### config.mk
export PLATFORM = asap7
export DESIGN_NAME = virtual_input_ctrl_flat
export DESIGN_NICKNAME = d
export VERILOG_FILES = /design/src/rtl/virtual_input_ctrl_if.sv /design/src/rtl/virtual_input_ctrl.sv /design/src/flat_wrapper.sv
export SDC_FILE = /design/constraint.sdc
export NUM_CORES = 1
export LEC_CHECK = 0
export ABC_AREA = 1
export BUFFER_PORTS_ARGS = -buffer_cell BUFx2_ASAP7_75t_R
export CORE_ASPECT_RATIO = 0.75
export CORE_MARGIN = 1
export CORE_UTILIZATION = 40
export CORNER = BC
export CTS_CLUSTER_SIZE = 24
export DETAILED_ROUTE_END_ITERATION = 8
export MAX_ROUTING_LAYER = M5
export SETUP_SLACK_MARGIN = 10.0
export SLEW_MARGIN = 20
export SYNTH_ARGS = -nofsm -noshare
export SYNTH_HDL_FRONTEND = slang
export SYNTH_SLANG_ARGS = --single-unit
### constraint.sdc
# times in ps, capacitances in fF
create_clock -name clk -period 200 [get_ports clk]
set_input_delay 20 -clock clk [delete_from_list [all_inputs] [get_ports clk]]
set_output_delay 20 -clock clk [all_outputs]
set_load 3 [all_outputs]
### src/rtl/virtual_input_ctrl_if.sv
// Command channel of the virtual input controller: one valid/ready
// handshake carrying a channel selector and a 2-bit operation code.
interface virtual_input_ctrl_if #(
  parameter int SEL_W = 5
) ();

  logic             cmd_valid;
  logic             cmd_ready;
  logic [SEL_W-1:0] cmd_sel;
  logic [1:0]       cmd_op;

  // Command source: drives the command, observes ready.
  modport master (
    output cmd_valid,
    output cmd_sel,
    output cmd_op,
    input  cmd_ready
  );

  // Controller side: consumes the command, drives ready.
  modport slave (
    input  cmd_valid,
    input  cmd_sel,
    input  cmd_op,
    output cmd_ready
  );

endinterface

### src/rtl/virtual_input_ctrl.sv
// Virtual input controller: a register bank of virtual push-buttons and
// slide switches updated by valid/ready commands (toggle, set, clear,
// timed press, clear-all).
// Optional build macro VIRTUAL_INPUT_KEY_ACTIVE_LOW_EN: drive buttons
// active-low (released = 1) to match the DE2-115 KEY pins. Switch
// polarity, FSM, handshake and timing are identical in both builds.
module virtual_input_ctrl #(
  parameter int NUM_BUTTONS  = 4,
  parameter int NUM_SWITCHES = 18,
  parameter int SEL_W        = 5,
  parameter int PULSE_CYCLES = 1000
) (
  input  logic                    clk,
  input  logic                    reset,
  virtual_input_ctrl_if.slave     cmd,
  output logic [NUM_BUTTONS-1:0]  buttons,
  output logic [NUM_SWITCHES-1:0] switches,
  output logic                    busy
);

  localparam int NUM_CH = NUM_BUTTONS + NUM_SWITCHES;
  localparam int CNT_W  = $clog2(PULSE_CYCLES + 1);
  localparam int BIDX_W = (NUM_BUTTONS > 1) ? $clog2(NUM_BUTTONS) : 1;
  localparam int SIDX_W = (NUM_SWITCHES > 1) ? $clog2(NUM_SWITCHES) : 1;

`ifdef VIRTUAL_INPUT_KEY_ACTIVE_LOW_EN
  localparam logic BTN_REL = 1'b1;
`else
  localparam logic BTN_REL = 1'b0;
`endif

  typedef enum logic [1:0] {
    OP_TOGGLE = 2'b00,
    OP_SET    = 2'b01,
    OP_CLEAR  = 2'b10,
    OP_PULSE  = 2'b11
  } op_t;

  typedef enum logic {
    IDLE  = 1'b0,
    PRESS = 1'b1
  } state_t;

  // Elaboration-time sanity check on the channel map: at least one
  // selector code must be left over for clear-all.
  if (NUM_BUTTONS < 1 || NUM_BUTTONS > 8 || NUM_SWITCHES < 1 ||
      NUM_SWITCHES > 32 || NUM_CH > (2**SEL_W) - 1 || PULSE_CYCLES < 1) begin : g_bad_cfg
    $error("virtual_input_ctrl: illegal parameter combination");
  end

  state_t              state_q, state_d;
  logic [CNT_W-1:0]    cnt_q, cnt_d;
  logic [BIDX_W-1:0]   press_idx_q, press_idx_d;
  // Button levels are kept as "asserted = 1" internally; polarity is
  // applied only at the output so the update logic is build-independent.
  logic [NUM_BUTTONS-1:0]  btn_q, btn_d;
  logic [NUM_SWITCHES-1:0] sw_q, sw_d;

  logic [SEL_W-1:0]  sel;
  op_t               op;
  logic [BIDX_W-1:0] btn_idx;
  logic [SIDX_W-1:0] sw_idx;
  logic              sel_is_btn;
  logic              sel_is_sw;

  assign sel = cmd.cmd_sel;
  assign op  = op_t'(cmd.cmd_op);

  // Legacy ordering: selector 0 is the most significant button, the first
  // switch selector is the most significant switch. Indices are only
  // meaningful when the matching sel_is_* flag is set.
  assign sel_is_btn = int'(sel) < NUM_BUTTONS;
  assign sel_is_sw  = !sel_is_btn && (int'(sel) < NUM_CH);
  assign btn_idx    = BIDX_W'(NUM_BUTTONS - 1 - int'(sel));
  assign sw_idx     = SIDX_W'(NUM_SWITCHES - 1 - (int'(sel) - NUM_BUTTONS));

  // Next-state and register-bank update for the IDLE/PRESS controller.
  always_comb begin
    // NOTE: every variable gets its hold value first so no path through
    // the case/if tree leaves one unassigned, which would infer a latch.
    state_d     = state_q;
    cnt_d       = cnt_q;
    press_idx_d = press_idx_q;
    btn_d       = btn_q;
    sw_d        = sw_q;

    case (state_q)
      IDLE: begin
        if (cmd.cmd_valid) begin
          if (sel_is_btn) begin
            case (op)
              OP_TOGGLE: btn_d[btn_idx] = ~btn_q[btn_idx];
              OP_SET:    btn_d[btn_idx] = 1'b1;
              OP_CLEAR:  btn_d[btn_idx] = 1'b0;
              OP_PULSE: begin
                // A press on an already latched button still runs and
                // releases the button when it ends.
                btn_d[btn_idx] = 1'b1;
                press_idx_d    = btn_idx;
                cnt_d          = CNT_W'(PULSE_CYCLES - 1);
                state_d        = PRESS;
              end
              default: btn_d = btn_q;
            endcase
          end else if (sel_is_sw) begin
            case (op)
              OP_SET:   sw_d[sw_idx] = 1'b1;
              OP_CLEAR: sw_d[sw_idx] = 1'b0;
              default:  sw_d[sw_idx] = ~sw_q[sw_idx];  // TOGGLE and PULSE
            endcase
          end else begin
            // Spare selector codes release everything; op is ignored.
            btn_d = '0;
            sw_d  = '0;
          end
        end
      end

      PRESS: begin
        if (cnt_q == '0) begin
          btn_d[press_idx_q] = 1'b0;
          state_d            = IDLE;
        end else begin
          cnt_d = cnt_q - CNT_W'(1);
        end
      end

      default: state_d = IDLE;
    endcase
  end

  // State and register bank, synchronous active-high reset.
  always_ff @(posedge clk) begin
    // NOTE: non-blocking assignments so every register samples the values
    // from before this edge, independent of statement order.
    if (reset) begin
      state_q     <= IDLE;
      cnt_q       <= '0;
      press_idx_q <= '0;
      btn_q       <= '0;
      sw_q        <= '0;
    end else begin
      state_q     <= state_d;
      cnt_q       <= cnt_d;
      press_idx_q <= press_idx_d;
      btn_q       <= btn_d;
      sw_q        <= sw_d;
    end
  end

  // Outputs come straight from registers; ready depends only on state.
  assign cmd.cmd_ready = (state_q == IDLE);
  assign busy          = (state_q == PRESS);
  assign buttons       = btn_q ^ {NUM_BUTTONS{BTN_REL}};
  assign switches      = sw_q;

endmodule

### src/flat_wrapper.sv
// flat-port wrapper written by rule: the top's interface ports become plain ports
module virtual_input_ctrl_flat 
#(
  parameter int NUM_BUTTONS  = 4,
  parameter int NUM_SWITCHES = 18,
  parameter int SEL_W        = 5,
  parameter int PULSE_CYCLES = 1000
)
  (clk, reset, buttons, switches, busy, cmd_cmd_valid, cmd_cmd_sel, cmd_cmd_op, cmd_cmd_ready);
  virtual_input_ctrl_if #(.SEL_W(SEL_W)) cmd_i ();
  input  logic clk;
  input  logic reset;
  output logic [NUM_BUTTONS-1:0] buttons;
  output logic [NUM_SWITCHES-1:0] switches;
  output logic busy;
  input wire logic [$bits(cmd_i.cmd_valid)-1:0] cmd_cmd_valid;
  input wire logic [$bits(cmd_i.cmd_sel)-1:0] cmd_cmd_sel;
  input wire logic [$bits(cmd_i.cmd_op)-1:0] cmd_cmd_op;
  output wire logic [$bits(cmd_i.cmd_ready)-1:0] cmd_cmd_ready;
  assign cmd_i.cmd_valid = cmd_cmd_valid;
  assign cmd_i.cmd_sel = cmd_cmd_sel;
  assign cmd_i.cmd_op = cmd_cmd_op;
  assign cmd_cmd_ready = cmd_i.cmd_ready;
  virtual_input_ctrl #(.NUM_BUTTONS(NUM_BUTTONS), .NUM_SWITCHES(NUM_SWITCHES), .SEL_W(SEL_W), .PULSE_CYCLES(PULSE_CYCLES)) u_core (.clk(clk), .reset(reset), .cmd(cmd_i), .buttons(buttons), .switches(switches), .busy(busy));
endmodule
Yosys cells after proc, flatten, opt, wreduce, memory -nomap -nowiden
Cells that the tools add are included.
- $add $sub $neg: 4
- multiply operators: 0
- div/mod/pow operators: 0
- magnitude comparators: 8
- equal/unequal tests: 9
- shift-type cells: 0
- multiplexer cells: 30
- bitwise logic cells: 12
- reductions and logical operators: 12
- operator list (kind ; number):
    $mux W10 ; 4
    $pmux W18 S2 ; 1
    $pmux W10 S2 ; 1
    $and A18 B18 Y18 ; 1
    $bwmux W18 ; 1
    $mux W18 ; 1
    $not A18 Y18 ; 1
    $or A18 B18 Y18 ; 1
    $mux W4 ; 4
    $pmux W4 S3 ; 1
    $logic_not A10 Y1 ; 1
    $sub A10 B1 Y10 const B ; 1
    $mux W1 ; 9
    $and A4 B4 Y4 ; 2
    $not A4 Y4 ; 2
    $pmux W4 S2 ; 1
    $reduce_and A4 Y1 ; 2
    $lt A2 B3 Y1 const B ; 2
    $lt A5 B6 Y1 const B ; 1
    $ne A2 B2 Y1 const B ; 3
    $reduce_and A3 Y1 ; 2
    $bmux W1 S5 ; 1
    $demux W1 S5 ; 1
    $ge A5 B1 Y1 const B ; 1
    20 further kinds ; 30
- bits in registers: 35
- latch bits: 0
- bits in writable memories: 0
- ROM bits: 0
- output and inout port bits: 24
- logic and storage cells: 80
- memories kept: 0

Longest topological paths before layout
Gate-level depths: netlist (run 1).
- word-level depth: 11
- gate-level depth with buffers: 13
- mapped depth without buffers: 10

Worst setup path after synthesis (run 1)
No wires, ideal clock.
- path kind: register to register
- start point: register u_core.state_q (netlist: u_core.busy)
- end point: register u_core.sw_q[0] (netlist: u_core.switches[0])
- setup time: 13.9 ps
- arrival: 204.7 ps
- required time: 186.1 ps
- path slack: -18.6 ps
- stages on the path, launching flop included: 10
- path through: DFFHQNx1 BUFx2 INVx1 OR3x1 BUFx3 BUFx3 AO21x1 NOR3x1 OAI21x1 AOI21x1
- longest elaborated chain between the ends: 2
- RTL lines (item ; RTL line ; RTL):
    start: declaration ; virtual_input_ctrl.sv:51 ; state_t state_q, state_d;
    start signal: assignment ; virtual_input_ctrl.sv:143 ; state_q <= state_d;
    $not A1 Y1 (no line) ; -- ;
    $reduce_and A3 Y1 (no line) ; -- ;
    end signal: assignment ; virtual_input_ctrl.sv:147 ; sw_q <= sw_d;
    end: declaration ; virtual_input_ctrl.sv:57 ; logic [NUM_SWITCHES-1:0] sw_q, sw_d;
Every way passes these cells.
A chain may end at the register's enable or synchronous reset.

Final worst setup path (run 1)
- start point: register u_core.cnt_q[0]
- end point: register u_core.cnt_q[3]
- longest elaborated chain between the ends: 3
- RTL lines (item ; RTL line ; RTL):
    start: declaration ; virtual_input_ctrl.sv:52 ; logic [CNT_W-1:0] cnt_q, cnt_d;
    start signal: assignment ; virtual_input_ctrl.sv:144 ; cnt_q <= cnt_d;
    $sub A10 B1 Y10 or $logic_not A10 Y1 (tied branches) ; virtual_input_ctrl.sv:124, virtual_input_ctrl.sv:120 ;
    $mux W10 or $ne A2 B2 Y1 (tied branches) ; -- ;
    $pmux W10 S2 or $reduce_and A4 Y1 (tied branches) ; -- ;
Several ways; a longest one is shown, not always the timed one. The select of a mux whose other input is x is not followed.

==> results of run 1 <==
metal layers:
layer | part of all wire [%] | vias up | GRT usage, %
M7 | 0 | - | -
M6 | 0 | 0 | -
M5 | 2.1 | 0 | 2.21
M4 | 7.1 | 23 | 2.34
M3 | 45 | 170 | 14.6
M2 | 46 | 2168 | 20.7
M1 | - | 1603 | -
timing repair:
action / CTS / global route
setup buffers: 3 / 2
endpoints found under the setup margin: 8 / 10
pin swaps: 0 / 4
through the flow:
stage          hold slack, ps  setup TNS [ps]
2_1_floorplan            35.1           -15.0
3_3_place_gp             35.9           -7.71
3_5_place_dp             36.6           -38.8
4_1_cts                  7.51               0
5_1_grt                  10.0               0
6_report                 8.01               0
report_power, final:
group          internal [mW]  switching (mW)
Sequential             0.265         0.00206
Combinational         0.0763           0.132
Clock                 0.0718           0.118
Total                  0.413           0.252
cell usage after synthesis, types with 8 or more instances:
cell type and number:
NOR3x1 32, BUFx2 18, NOR2x1 36, OR5x1 12, AND5x1 8, DFFHQNx1 35, AO21x1 29, NAND2x1 46
AOI21x1 48, NAND3x1 9, OA21x2 19, OAI21x1 41, INVx1 50
flip-flops by register name, summed over array words and instances, names as in the netlist:
signal and flops:
u_core.busy 1, u_core.cnt_q 10, u_core.buttons 4, u_core.press_idx_q 2, u_core.switches 18
logic make-up after synthesis:
family	after synthesis	synth area share, %
and+or+nand+nor	166	37.0
xor gates and xnor gates	7	2.19
AOI/OAI and AO/OA	142	30.4
DFF	35	19.9
buffers and inverters	84	10.6
worst register-to-register path, stage by stage (launching register included):
cell	delay (ps)
DFFHQNx1	47
NAND2x1	20
NOR3x1	19
NAND3x1	19
NOR3x1	21
NAND2x1	14
OAI21x1	20
NAND3x1	18
AOI21x1	8
final timing paths:
kind	endpoint	slack, ps	depth (start not counted)
worst min-delay path	u_core.cnt_q[3]	8	2
worst max-delay path	u_core.cnt_q[3]	12	8
worst min register to register	u_core.cnt_q[7]	37	1
worst max register to register	u_core.cnt_q[3]	12	8
layout make-up:
| cell class | instances | area (um^2) |
|---|---|---|
| Fill cell | 686 | 66.5 |
| Multi-Input combinational cell | 315 | 36.1 |
| Sequential cell | 35 | 10.2 |
| Inverter | 55 | 2.62 |
| Timing Repair Buffer | 90 | 8.21 |
| Clock inverter | 3 | 0.292 |
| Tap cell | 72 | 2.10 |
| Clock buffer | 5 | 0.510 |
==> impl_results.md, run 1 <==
- Seq cells post-synth: 35
- Clock sink count: 35
- CTS Buf Count: 5
- M4 routed WL: 81 um
- Total number of vias: 3964
- Critical Path Max Stage Delay: 47 ps
- DRT M2 WL: 519 um
- Starting Density: 40.6%
- RSZ-0062 raised after global routing: yes
- Synth top area cells: DFFHQNx1 (20%), AOI21x1 (11%), NOR3x1 (10%), OAI21x1 (9.3%), NAND2x1 (7.8%)
- CTS Hold Bufs: 0
- Layout Skew: between 3 and 4 ps
- Critical path type: flip-flop to flip-flop
- CTS root buf: BUFx4
- Die area: 178 um^2
- Max Cap Violations: 0
- Critical path endpoint category: flip-flop
- Number of DRC markers in iteration 0: 45
- Diodes inserted: 0
- Worst setup margin: 11.8 ps
- Tot Pwr: 0.665 mW
- Slew Limit Fails: 0
- Static leakage: 38.4 nW
- Register area share after synthesis: 19.9%
- Router iterations before antenna repair: 3
- First-pass GRT wire length: 1.83 mm
- Worst EP arrival: ~230 ps
- H-tree depth: 2
- Worst slew margin: 71.7%
- Overflow after GRT: 0
- Syn_nets: 444
- Worst-Margin Slew: a little over 90 ps
- Final setup vio count: 0
- Peak VDD IR: 3900 uV
- Clock-pin slew on the worst setup and hold paths: 21 ps
- Std cell rows: 36
- Port buffer count: 33
- CP max FO: 4
- Post-synth top area share: approximately a fifth
- Buffer and inverter count on the worst path: 0
- WL final: 1.13 mm
- Startpoint types: flip-flop
- Area leader, netlist: DFFHQNx1
- Vias per cell: 6.89
- DP Wirelength: 874 um
- Critical path origin: u_core.cnt_q[0]
- Die width: 15.1 um
- Final GP Congestion: around 0.60
- Die height: 11.8 um
- Final ANT Viol Nets: 0
- Main synth FF type: DFFHQNx1
- Share of layout cells above drive strength 1: just over 30%
- Inst Count DP: 562
- Gate Count Post-Synth: 434
- Vias in the first global route: 3736
- Avg Inst Size Synth: approximately 0.12 um^2
- Non-filler instance count after layout: 575
- CP delay by family, top: simple AND/OR/NAND/NOR gates
- Final #Nets: between 500 and 600
- Design Area, Final: 60.0 um^2
- Placed cell area: ~59 um^2
- Placeable Area: between 100 and 150 um^2
- Synth warn: 1
- Post-Syn Area: 51.4 um^2
- Place WS: -5.55 ps
- Post-Route Utilization: roughly 47%
- Later-pin clock latency in the skew report: about 45 ps
- Layout area overhead: 16.9%
- CP max stage cell: DFFHQNx1
- Most frequent cells in the layout: INVx1 (48), AOI21x1 (48), NAND2x1 (46)
- DRC Markers: 0
- Hold Path Class: input pin to flip-flop
- FFs w/ async S/R, synth: 0%
- Worst Path Required: 243 ps
- Wire length on M3: 507 um
- Final hold vios: 0
- TritonCTS clock tree: done
- Largest net degree at the start of global routing: 22
- Post-cts resize count: 0
- Netlist cell types: 31
- Period utilization: 94.1%
- Clock Tree Buf Depth: 2
- Min-delay src: reset
- GRT Total Usage: 10.6%
- Outcome: finished clean
- Pwr dens: ~11000 nW/um^2
- Min cycle time layout: 188 ps
- FF-to-FF Start: u_core.cnt_q[0]
- Avg WL per Cell: just under 2 um
- CP Cell Sequence: NAND2x1, NOR3x1, NAND3x1, NOR3x1, NAND2x1, OAI21x1, NAND3x1, AOI21x1
- Fmax: 5310 MHz
- Top-level port count: 34
Power figures use the tool's default switching activity.
==> inputs of run 2 (changes only) <==
--- a/config.mk
+++ b/config.mk
@@ -9,7 +9,7 @@
 export BUFFER_PORTS_ARGS = -buffer_cell BUFx2_ASAP7_75t_R
 export CORE_ASPECT_RATIO = 0.75
 export CORE_MARGIN = 1
-export CORE_UTILIZATION = 40
+export CORE_UTILIZATION = 31
 export CORNER = BC
 export CTS_CLUSTER_SIZE = 24
 export DETAILED_ROUTE_END_ITERATION = 8
==> run 2 against run 1 <==
  * Cell count rose by 1.2%
  * Final area rose by 0.17%
  * Clock power rose by 11%
  * Combinational power barely moved
  * Die area rose by 24%
  * Maximum frequency fell by 2.3%
  * Global-route usage fell by 2.1 points
  * Non-clock buffer count fell by 1
  * Routed wire length rose by 3.6%
  * Critical path depth did not move
  * Clock-buffer cell count rose by 1
==> impl_results.md, run 2 (synthesis results as in run 1) <==
- Design Area, Final: 60.1 um^2 (was 60.0 um^2)
- Overflow after GRT: 0 (unchanged)
- Worst Path Required: 230 ps (was 243 ps)
- Hold Path Class: input pin to flip-flop (unchanged)
- CTS Buf Count: 5 (unchanged)
- Clock Tree Buf Depth: 2 (unchanged)
- Largest net degree at the start of global routing: 22 (unchanged)
- Clock-pin slew on the worst setup and hold paths: 19 ps (was 21 ps)
- DRT M2 WL: 498 um (was 519 um)
- Placed cell area: 58.5 um^2 (was 58.7 um^2)
- RSZ-0062 raised after global routing: yes (unchanged)
- Placeable Area: 160 um^2 (was 126 um^2)
- Setup TNS: 0 ps (unchanged)
- TritonCTS clock tree: done (unchanged)
- Final #Nets: 511 (was 512)
- Max Cap Violations: 0 (unchanged)
- Starting Density: 32.1% (was 40.6%)
- M4 routed WL: 78 um (was 81 um)
- Startpoint types: flip-flop (unchanged)
- Final setup vio count: 0 (unchanged)
- Layout area overhead: 17.1% (was 16.9%)
- CP max FO: 5 (was 4)
- Number of DRC markers in iteration 0: 57 (was 45)
- WL final: 1.17 mm (was 1.13 mm)
- Share of layout cells above drive strength 1: 31.1% (was 31.0%)
- GRT Total Usage: 8.58% (was 10.6%)
- Worst-Margin Slew: 95.8 ps (was 90.6 ps)
- Most frequent cells in the layout: AOI21x1 (48), INVx1 (47), NAND2x1 (46) (was INVx1 (48), AOI21x1 (48), NAND2x1 (46))
- Pwr dens: 11400 nW/um^2 (was 11100 nW/um^2)
- DP Wirelength: 903 um (was 874 um)
- Worst EP arrival: 223 ps (was 231 ps)
- Final hold vios: 0 (unchanged)
- Final ANT Viol Nets: 0 (unchanged)
- First-pass GRT wire length: 1.89 mm (was 1.83 mm)
- Most common cell after layout, fill and taps aside: AOI21x1
- Slew Limit Fails: 0 (unchanged)
- Vias in the first global route: 3813 (was 3736)
- Wire length on M3: 571 um (was 507 um)
- Port buffer count: 33 (unchanged)
- Layout Skew: 3.17 ps (was 3.14 ps)
- Critical path type: flip-flop to flip-flop (unchanged)
- Worst slew margin: 70.0% (was 71.7%)
- DRC Markers: 0 (unchanged)
- Die area: 222 um^2 (was 178 um^2)
- Clock sink count: 35 (unchanged)
- Critical path endpoint category: flip-flop (unchanged)
- Tot Pwr: 0.686 mW (was 0.665 mW)
- Final GP Congestion: 0.642 (was 0.599)
- CTS root buf: BUFx4 (unchanged)
- Peak VDD IR: 3870 uV (was 3900 uV)
- Min cycle time layout: 193 ps (was 188 ps)
- Fmax: 5190 MHz (was 5310 MHz)
- Top-level port count: 34 (unchanged)
- Inst Count DP: 566 (was 562)
- Router iterations before antenna repair: 3 (unchanged)
- Die width: 16.9 um (was 15.1 um)
- Total number of vias: 3969 (was 3964)
- Period utilization: 96.3% (was 94.1%)
- Non-filler instance count after layout: 582 (was 575)
- Later-pin clock latency in the skew report: 44 ps (was 45 ps)
- Die height: 13.1 um (was 11.8 um)
- Outcome: finished clean (unchanged)
- H-tree depth: 2 (unchanged)
- Max reg flops: 18 (unchanged)
- CTS Hold Bufs: 0 (unchanged)
- Diodes inserted: 0 (unchanged)
- Static leakage: 38.3 nW (was 38.4 nW)
- Std cell rows: 40 (was 36)
- Avg WL per Cell: 2.02 um (was 1.97 um)
- Vias per cell: 6.82 (was 6.89)
==> run 2: cell types whose count changed in the layout (fill, tap and decap cells not counted), sizes merged <==
cell	previous run	this run
INV	58	57
==> run 2: repair_timing <==
| item | in CTS | in global routing |
|---|---|---|
| endpoints found under the setup margin | 10 | 12 |
| pin swaps | 5 | 11 |
| gates cloned | 0 | 0 |
| gates resized for setup | 0 | 1 |
| setup buffers | 5 | 3 |
==> run 2: report_power, final <==
part	internal [mW]	leakage, nW	switching (mW)
clock network	0.100	0.739	0.111
logic	0.0759	31.8	0.132
registers	0.265	5.77	0.00205
total	0.441	38.3	0.245
==> run 2: worst max-delay path: stages, from the launching register on <==
cell and delay (ps):
DFFHQNx1 48, NAND3x1 21, NOR3x1 16, NAND3x1 17, NOR3x1 15, AOI21x1 19, BUFx3 22, OAI21x1 9
AOI21x1 9
==> run 2: worst paths after layout <==
path | start | to | slack, ps | cells after the start
min reg2reg | u_core.cnt_q[7] | u_core.cnt_q[7] | 37 | 1
min | reset | u_core.buttons[2] | 14 | 2
max reg2reg | u_core.cnt_q[2] | u_core.buttons[1] | 7 | 8
max | u_core.cnt_q[2] | u_core.buttons[1] | 7 | 8
==> run 2: cell type report <==
| type | instances | area, um^2 |
|---|---|---|
| Inverter | 55 | 2.64 |
| Fill cell | 780 | 99.7 |
| Multi-Input combinational cell | 315 | 36.1 |
| Tap cell | 80 | 2.33 |
| Sequential cell | 35 | 10.2 |
| Timing Repair Buffer | 89 | 7.95 |
| Clock inverter | 2 | 0.175 |
| Clock buffer | 6 | 0.744 |
==> run 2: layer usage <==
layer	track usage, %	vias up	share of wire [%]
M7	-	-	0
M4	1.65	28	6.6
M3	13.0	165	49
M5	1.64	0	2.2
M1	-	1601	-
M6	-	0	0
M2	15.7	2175	42
==> run 2: per-stage QoR <==
stage	setup slack, ps	hold WS [ps]	utilization [%]
after global placement	-2.50	35.9	36.6
after detailed placement	-5.22	37.4	36.6
final	7.38	13.6	37.6
after floorplan	-2.76	35.1	-
after global routing	0.0166	12.2	37.6
after CTS	4.80	9.96	37.4
==> inputs of run 3 (changes only) <==
==> constraint.sdc (replaced) <==
# times in ps, capacitances in fF
create_clock -name clk -period 215 [get_ports clk]
set_input_delay 21.5 -clock clk [delete_from_list [all_inputs] [get_ports clk]]
set_output_delay 21.5 -clock clk [all_outputs]
set_load 3 [all_outputs]
==> run 3 against run 2 <==
  * Sequential cell count unchanged
  * Maximum frequency decreased by 2.9%
  * Clock-buffer cell count increased by 1
  * Largest cell class unchanged
  * Highest routed layer unchanged
==> impl_results.md, run 3 (synthesis results as in run 1) <==
- Outcome: finished clean (unchanged)
- Worst-Margin Slew: 70.8 ps (was 95.8 ps)
- WL final: 1.17 mm (about the same)
- Period utilization: 92.3% (was 96.3%)
- Layout area overhead: 12.3% (was 17.1%)
- Slew Limit Fails: 0 (unchanged)
- Most frequent cells in the layout: INVx1 (49), AOI21x1 (48), NAND2x1 (46) (was AOI21x1 (48), INVx1 (47), NAND2x1 (46))
- Avg WL per Cell: 2.09 um (was 2.02 um)
- Die width: 16.9 um (unchanged)
- Int Pwr: 0.406 mW (was 0.441 mW)
- Final setup vio count: 0 (unchanged)
- GRT M4 Usage: 1.49% (was 1.65%)
- Placeable Area: 160 um^2 (unchanged)
- Design Area, Final: 57.7 um^2 (was 60.1 um^2)
- Hold Path Class: input pin to flip-flop (unchanged)
- Clock-pin slew on the worst setup and hold paths: 16 ps (was 19 ps)
- CTS Buf Count: 5 (unchanged)
- Pwr dens: 10700 nW/um^2 (was 11400 nW/um^2)
- Static leakage: 35.8 nW (was 38.3 nW)
- Max Cap Violations: 0 (unchanged)
- Min cycle time layout: 198 ps (was 193 ps)
- Critical path origin: u_core.cnt_q[1] (was u_core.cnt_q[2])
- M3 global-route usage: 12.1% (was 13.0%)
- Busiest grt layer: M2 (unchanged)
- Final #Nets: 491 (was 511)
- M2 Use GR: 16.4% (was 15.7%)
- Die area: 222 um^2 (unchanged)
- CTS Hold Bufs: 0 (unchanged)
- Final ANT Viol Nets: 0 (unchanged)
- DRC Markers: 0 (unchanged)
- Critical path endpoint category: flip-flop (unchanged)
- Non-filler instance count after layout: 561 (was 582)
- Worst setup margin: 16.6 ps (was 7.38 ps)
- Port buffer count: 33 (unchanged)
- CTS root buf: BUFx4 (unchanged)
- Inst Count DP: 553 (was 566)
- Later-pin clock latency in the skew report: 42 ps (was 44 ps)
- Startpoint types: flip-flop (unchanged)
- Final GP Congestion: 0.607 (was 0.642)
- Diodes inserted: 0 (unchanged)
- Setup TNS: 0 ps (unchanged)
- First-pass GRT wire length: 1.84 mm (was 1.89 mm)
- NetSw: 0.213 mW (was 0.245 mW)
- RSZ-0062 raised after global routing: no (was yes)
- Place WS: -1.05 ps (was -5.22 ps)
- Post-Route Utilization: 36.1% (was 37.6%)
- Worst slew margin: 77.9% (was 70.0%)
- Layout Skew: 2.74 ps (was 3.17 ps)
- DRT M2 WL: 533 um (was 498 um)
- Vias in the first global route: 3640 (was 3813)
- Peak VDD IR: 2950 uV (was 3870 uV)
- Placed cell area: 56.7 um^2 (was 58.5 um^2)
- Wire length on M3: 546 um (was 571 um)
- Sequential power share: 40.2% (was 38.9%)
- Number of DRC markers in iteration 0: 42 (was 57)
- Largest net degree at the start of global routing: 33 (was 22)
- Fmax: 5040 MHz (was 5190 MHz)
- Clock power share: 30.5% (was 30.7%)
- Sw frac: 34.3% (was 35.7%)
- Clock sink count: 35 (unchanged)
- Router iterations before antenna repair: 3 (unchanged)
- Total number of vias: 3986 (was 3969)
- Combinational power share: 29.3% (was 30.3%)
- Worst EP arrival: 229 ps (was 223 ps)
- CP max FO: 5 (unchanged)
- Min-delay src: reset (unchanged)
- Top-level port count: 34 (unchanged)
- Vias per cell: 7.11 (was 6.82)
- Std cell rows: 40 (unchanged)
- TritonCTS clock tree: done (unchanged)
- GRT Total Usage: 8.31% (was 8.58%)
- Max reg flops: 18 (unchanged)
- M4 routed WL: 75 um (was 78 um)
- Clock Tree Buf Depth: 2 (unchanged)
- Final hold vios: 0 (unchanged)
- FF-to-FF Start: u_core.cnt_q[1] (was u_core.cnt_q[2])
- Worst Path Required: 246 ps (was 230 ps)
- Critical path type: flip-flop to flip-flop (unchanged)
- Most common cell after layout, fill and taps aside: INVx1 (was AOI21x1)
- Starting Density: 32.1% (unchanged)
- H-tree depth: 2 (unchanged)
- Overflow after GRT: 0 (unchanged)
- Share of layout cells above drive strength 1: 27.2% (was 31.1%)
- Die height: 13.1 um (unchanged)
- DP Wirelength: 884 um (was 903 um)
==> run 3: cell count changes in the layout (fill, tap and decap cells not counted), moves of 2 or more <==
cell    previous run  this run
INVx5              2         0
INVx1             47        49
BUFx6f            11         7
NOR3x2             2         0
NOR3x1            30        32
BUFx3             45        29
==> run 3: per-stage QoR <==
step / power [mW] / hold slack [ps]
6_report: 0.619 / 3.88
5_1_grt: 0.636 / 4.34
4_1_cts: 0.621 / 1.67
3_5_place_dp: 0.438 / 36.3
3_3_place_gp: 0.436 / 36.2
2_1_floorplan: 0.413 / 35.1
==> run 3: cell type report <==
class | count | area, um^2
fill | 764 | 102
tap | 80 | 2.33
inverter | 55 | 2.55
timing repair buffer | 69 | 5.96
sequential | 35 | 10.2
multi-input combinational | 315 | 35.8
clock buffer | 7 | 0.860
==> run 3: path summary, 6_finish.rpt <==
check	endpoint	slack, ps	cells past startpoint
hold reg to reg	u_core.cnt_q[7]	37	1
setup / recovery	u_core.buttons[1]	17	8
hold / removal	u_core.cnt_q[1]	4	4
setup reg to reg	u_core.buttons[1]	17	8
==> run 3: metal layers <==
metal / share of wire, % / up-vias
M7: 0 / -
M6: 0 / 0
M5: 1.5 / 0
M4: 6.4 / 33
M3: 47 / 165
M2: 45 / 2227
M1: - / 1561
==> run 3: power by group through the flow <==
stage,Sequential [mW],Clock [mW],Combinational (mW)
floorplan,0.258,0,0.155
global placement,0.258,0,0.178
detailed placement,0.258,0,0.180
CTS,0.249,0.191,0.181
global route,0.249,0.199,0.188
finish,0.249,0.189,0.181
==> run 3: worst max-delay path, stage by stage (launching register included) <==
cell	delay, ps
DFFHQNx2	50
NAND3x1	20
NOR3x1	20
NAND3x1	19
NOR3x1	16
AOI21x1	19
BUFx3	22
OAI21x1	10
AOI21x1	9
==> run 3: repair_timing <==
action                                  in CTS  in global routing
gates resized for setup                      0                  1
endpoints found under the setup margin       0                  6
setup buffers                                0                  1
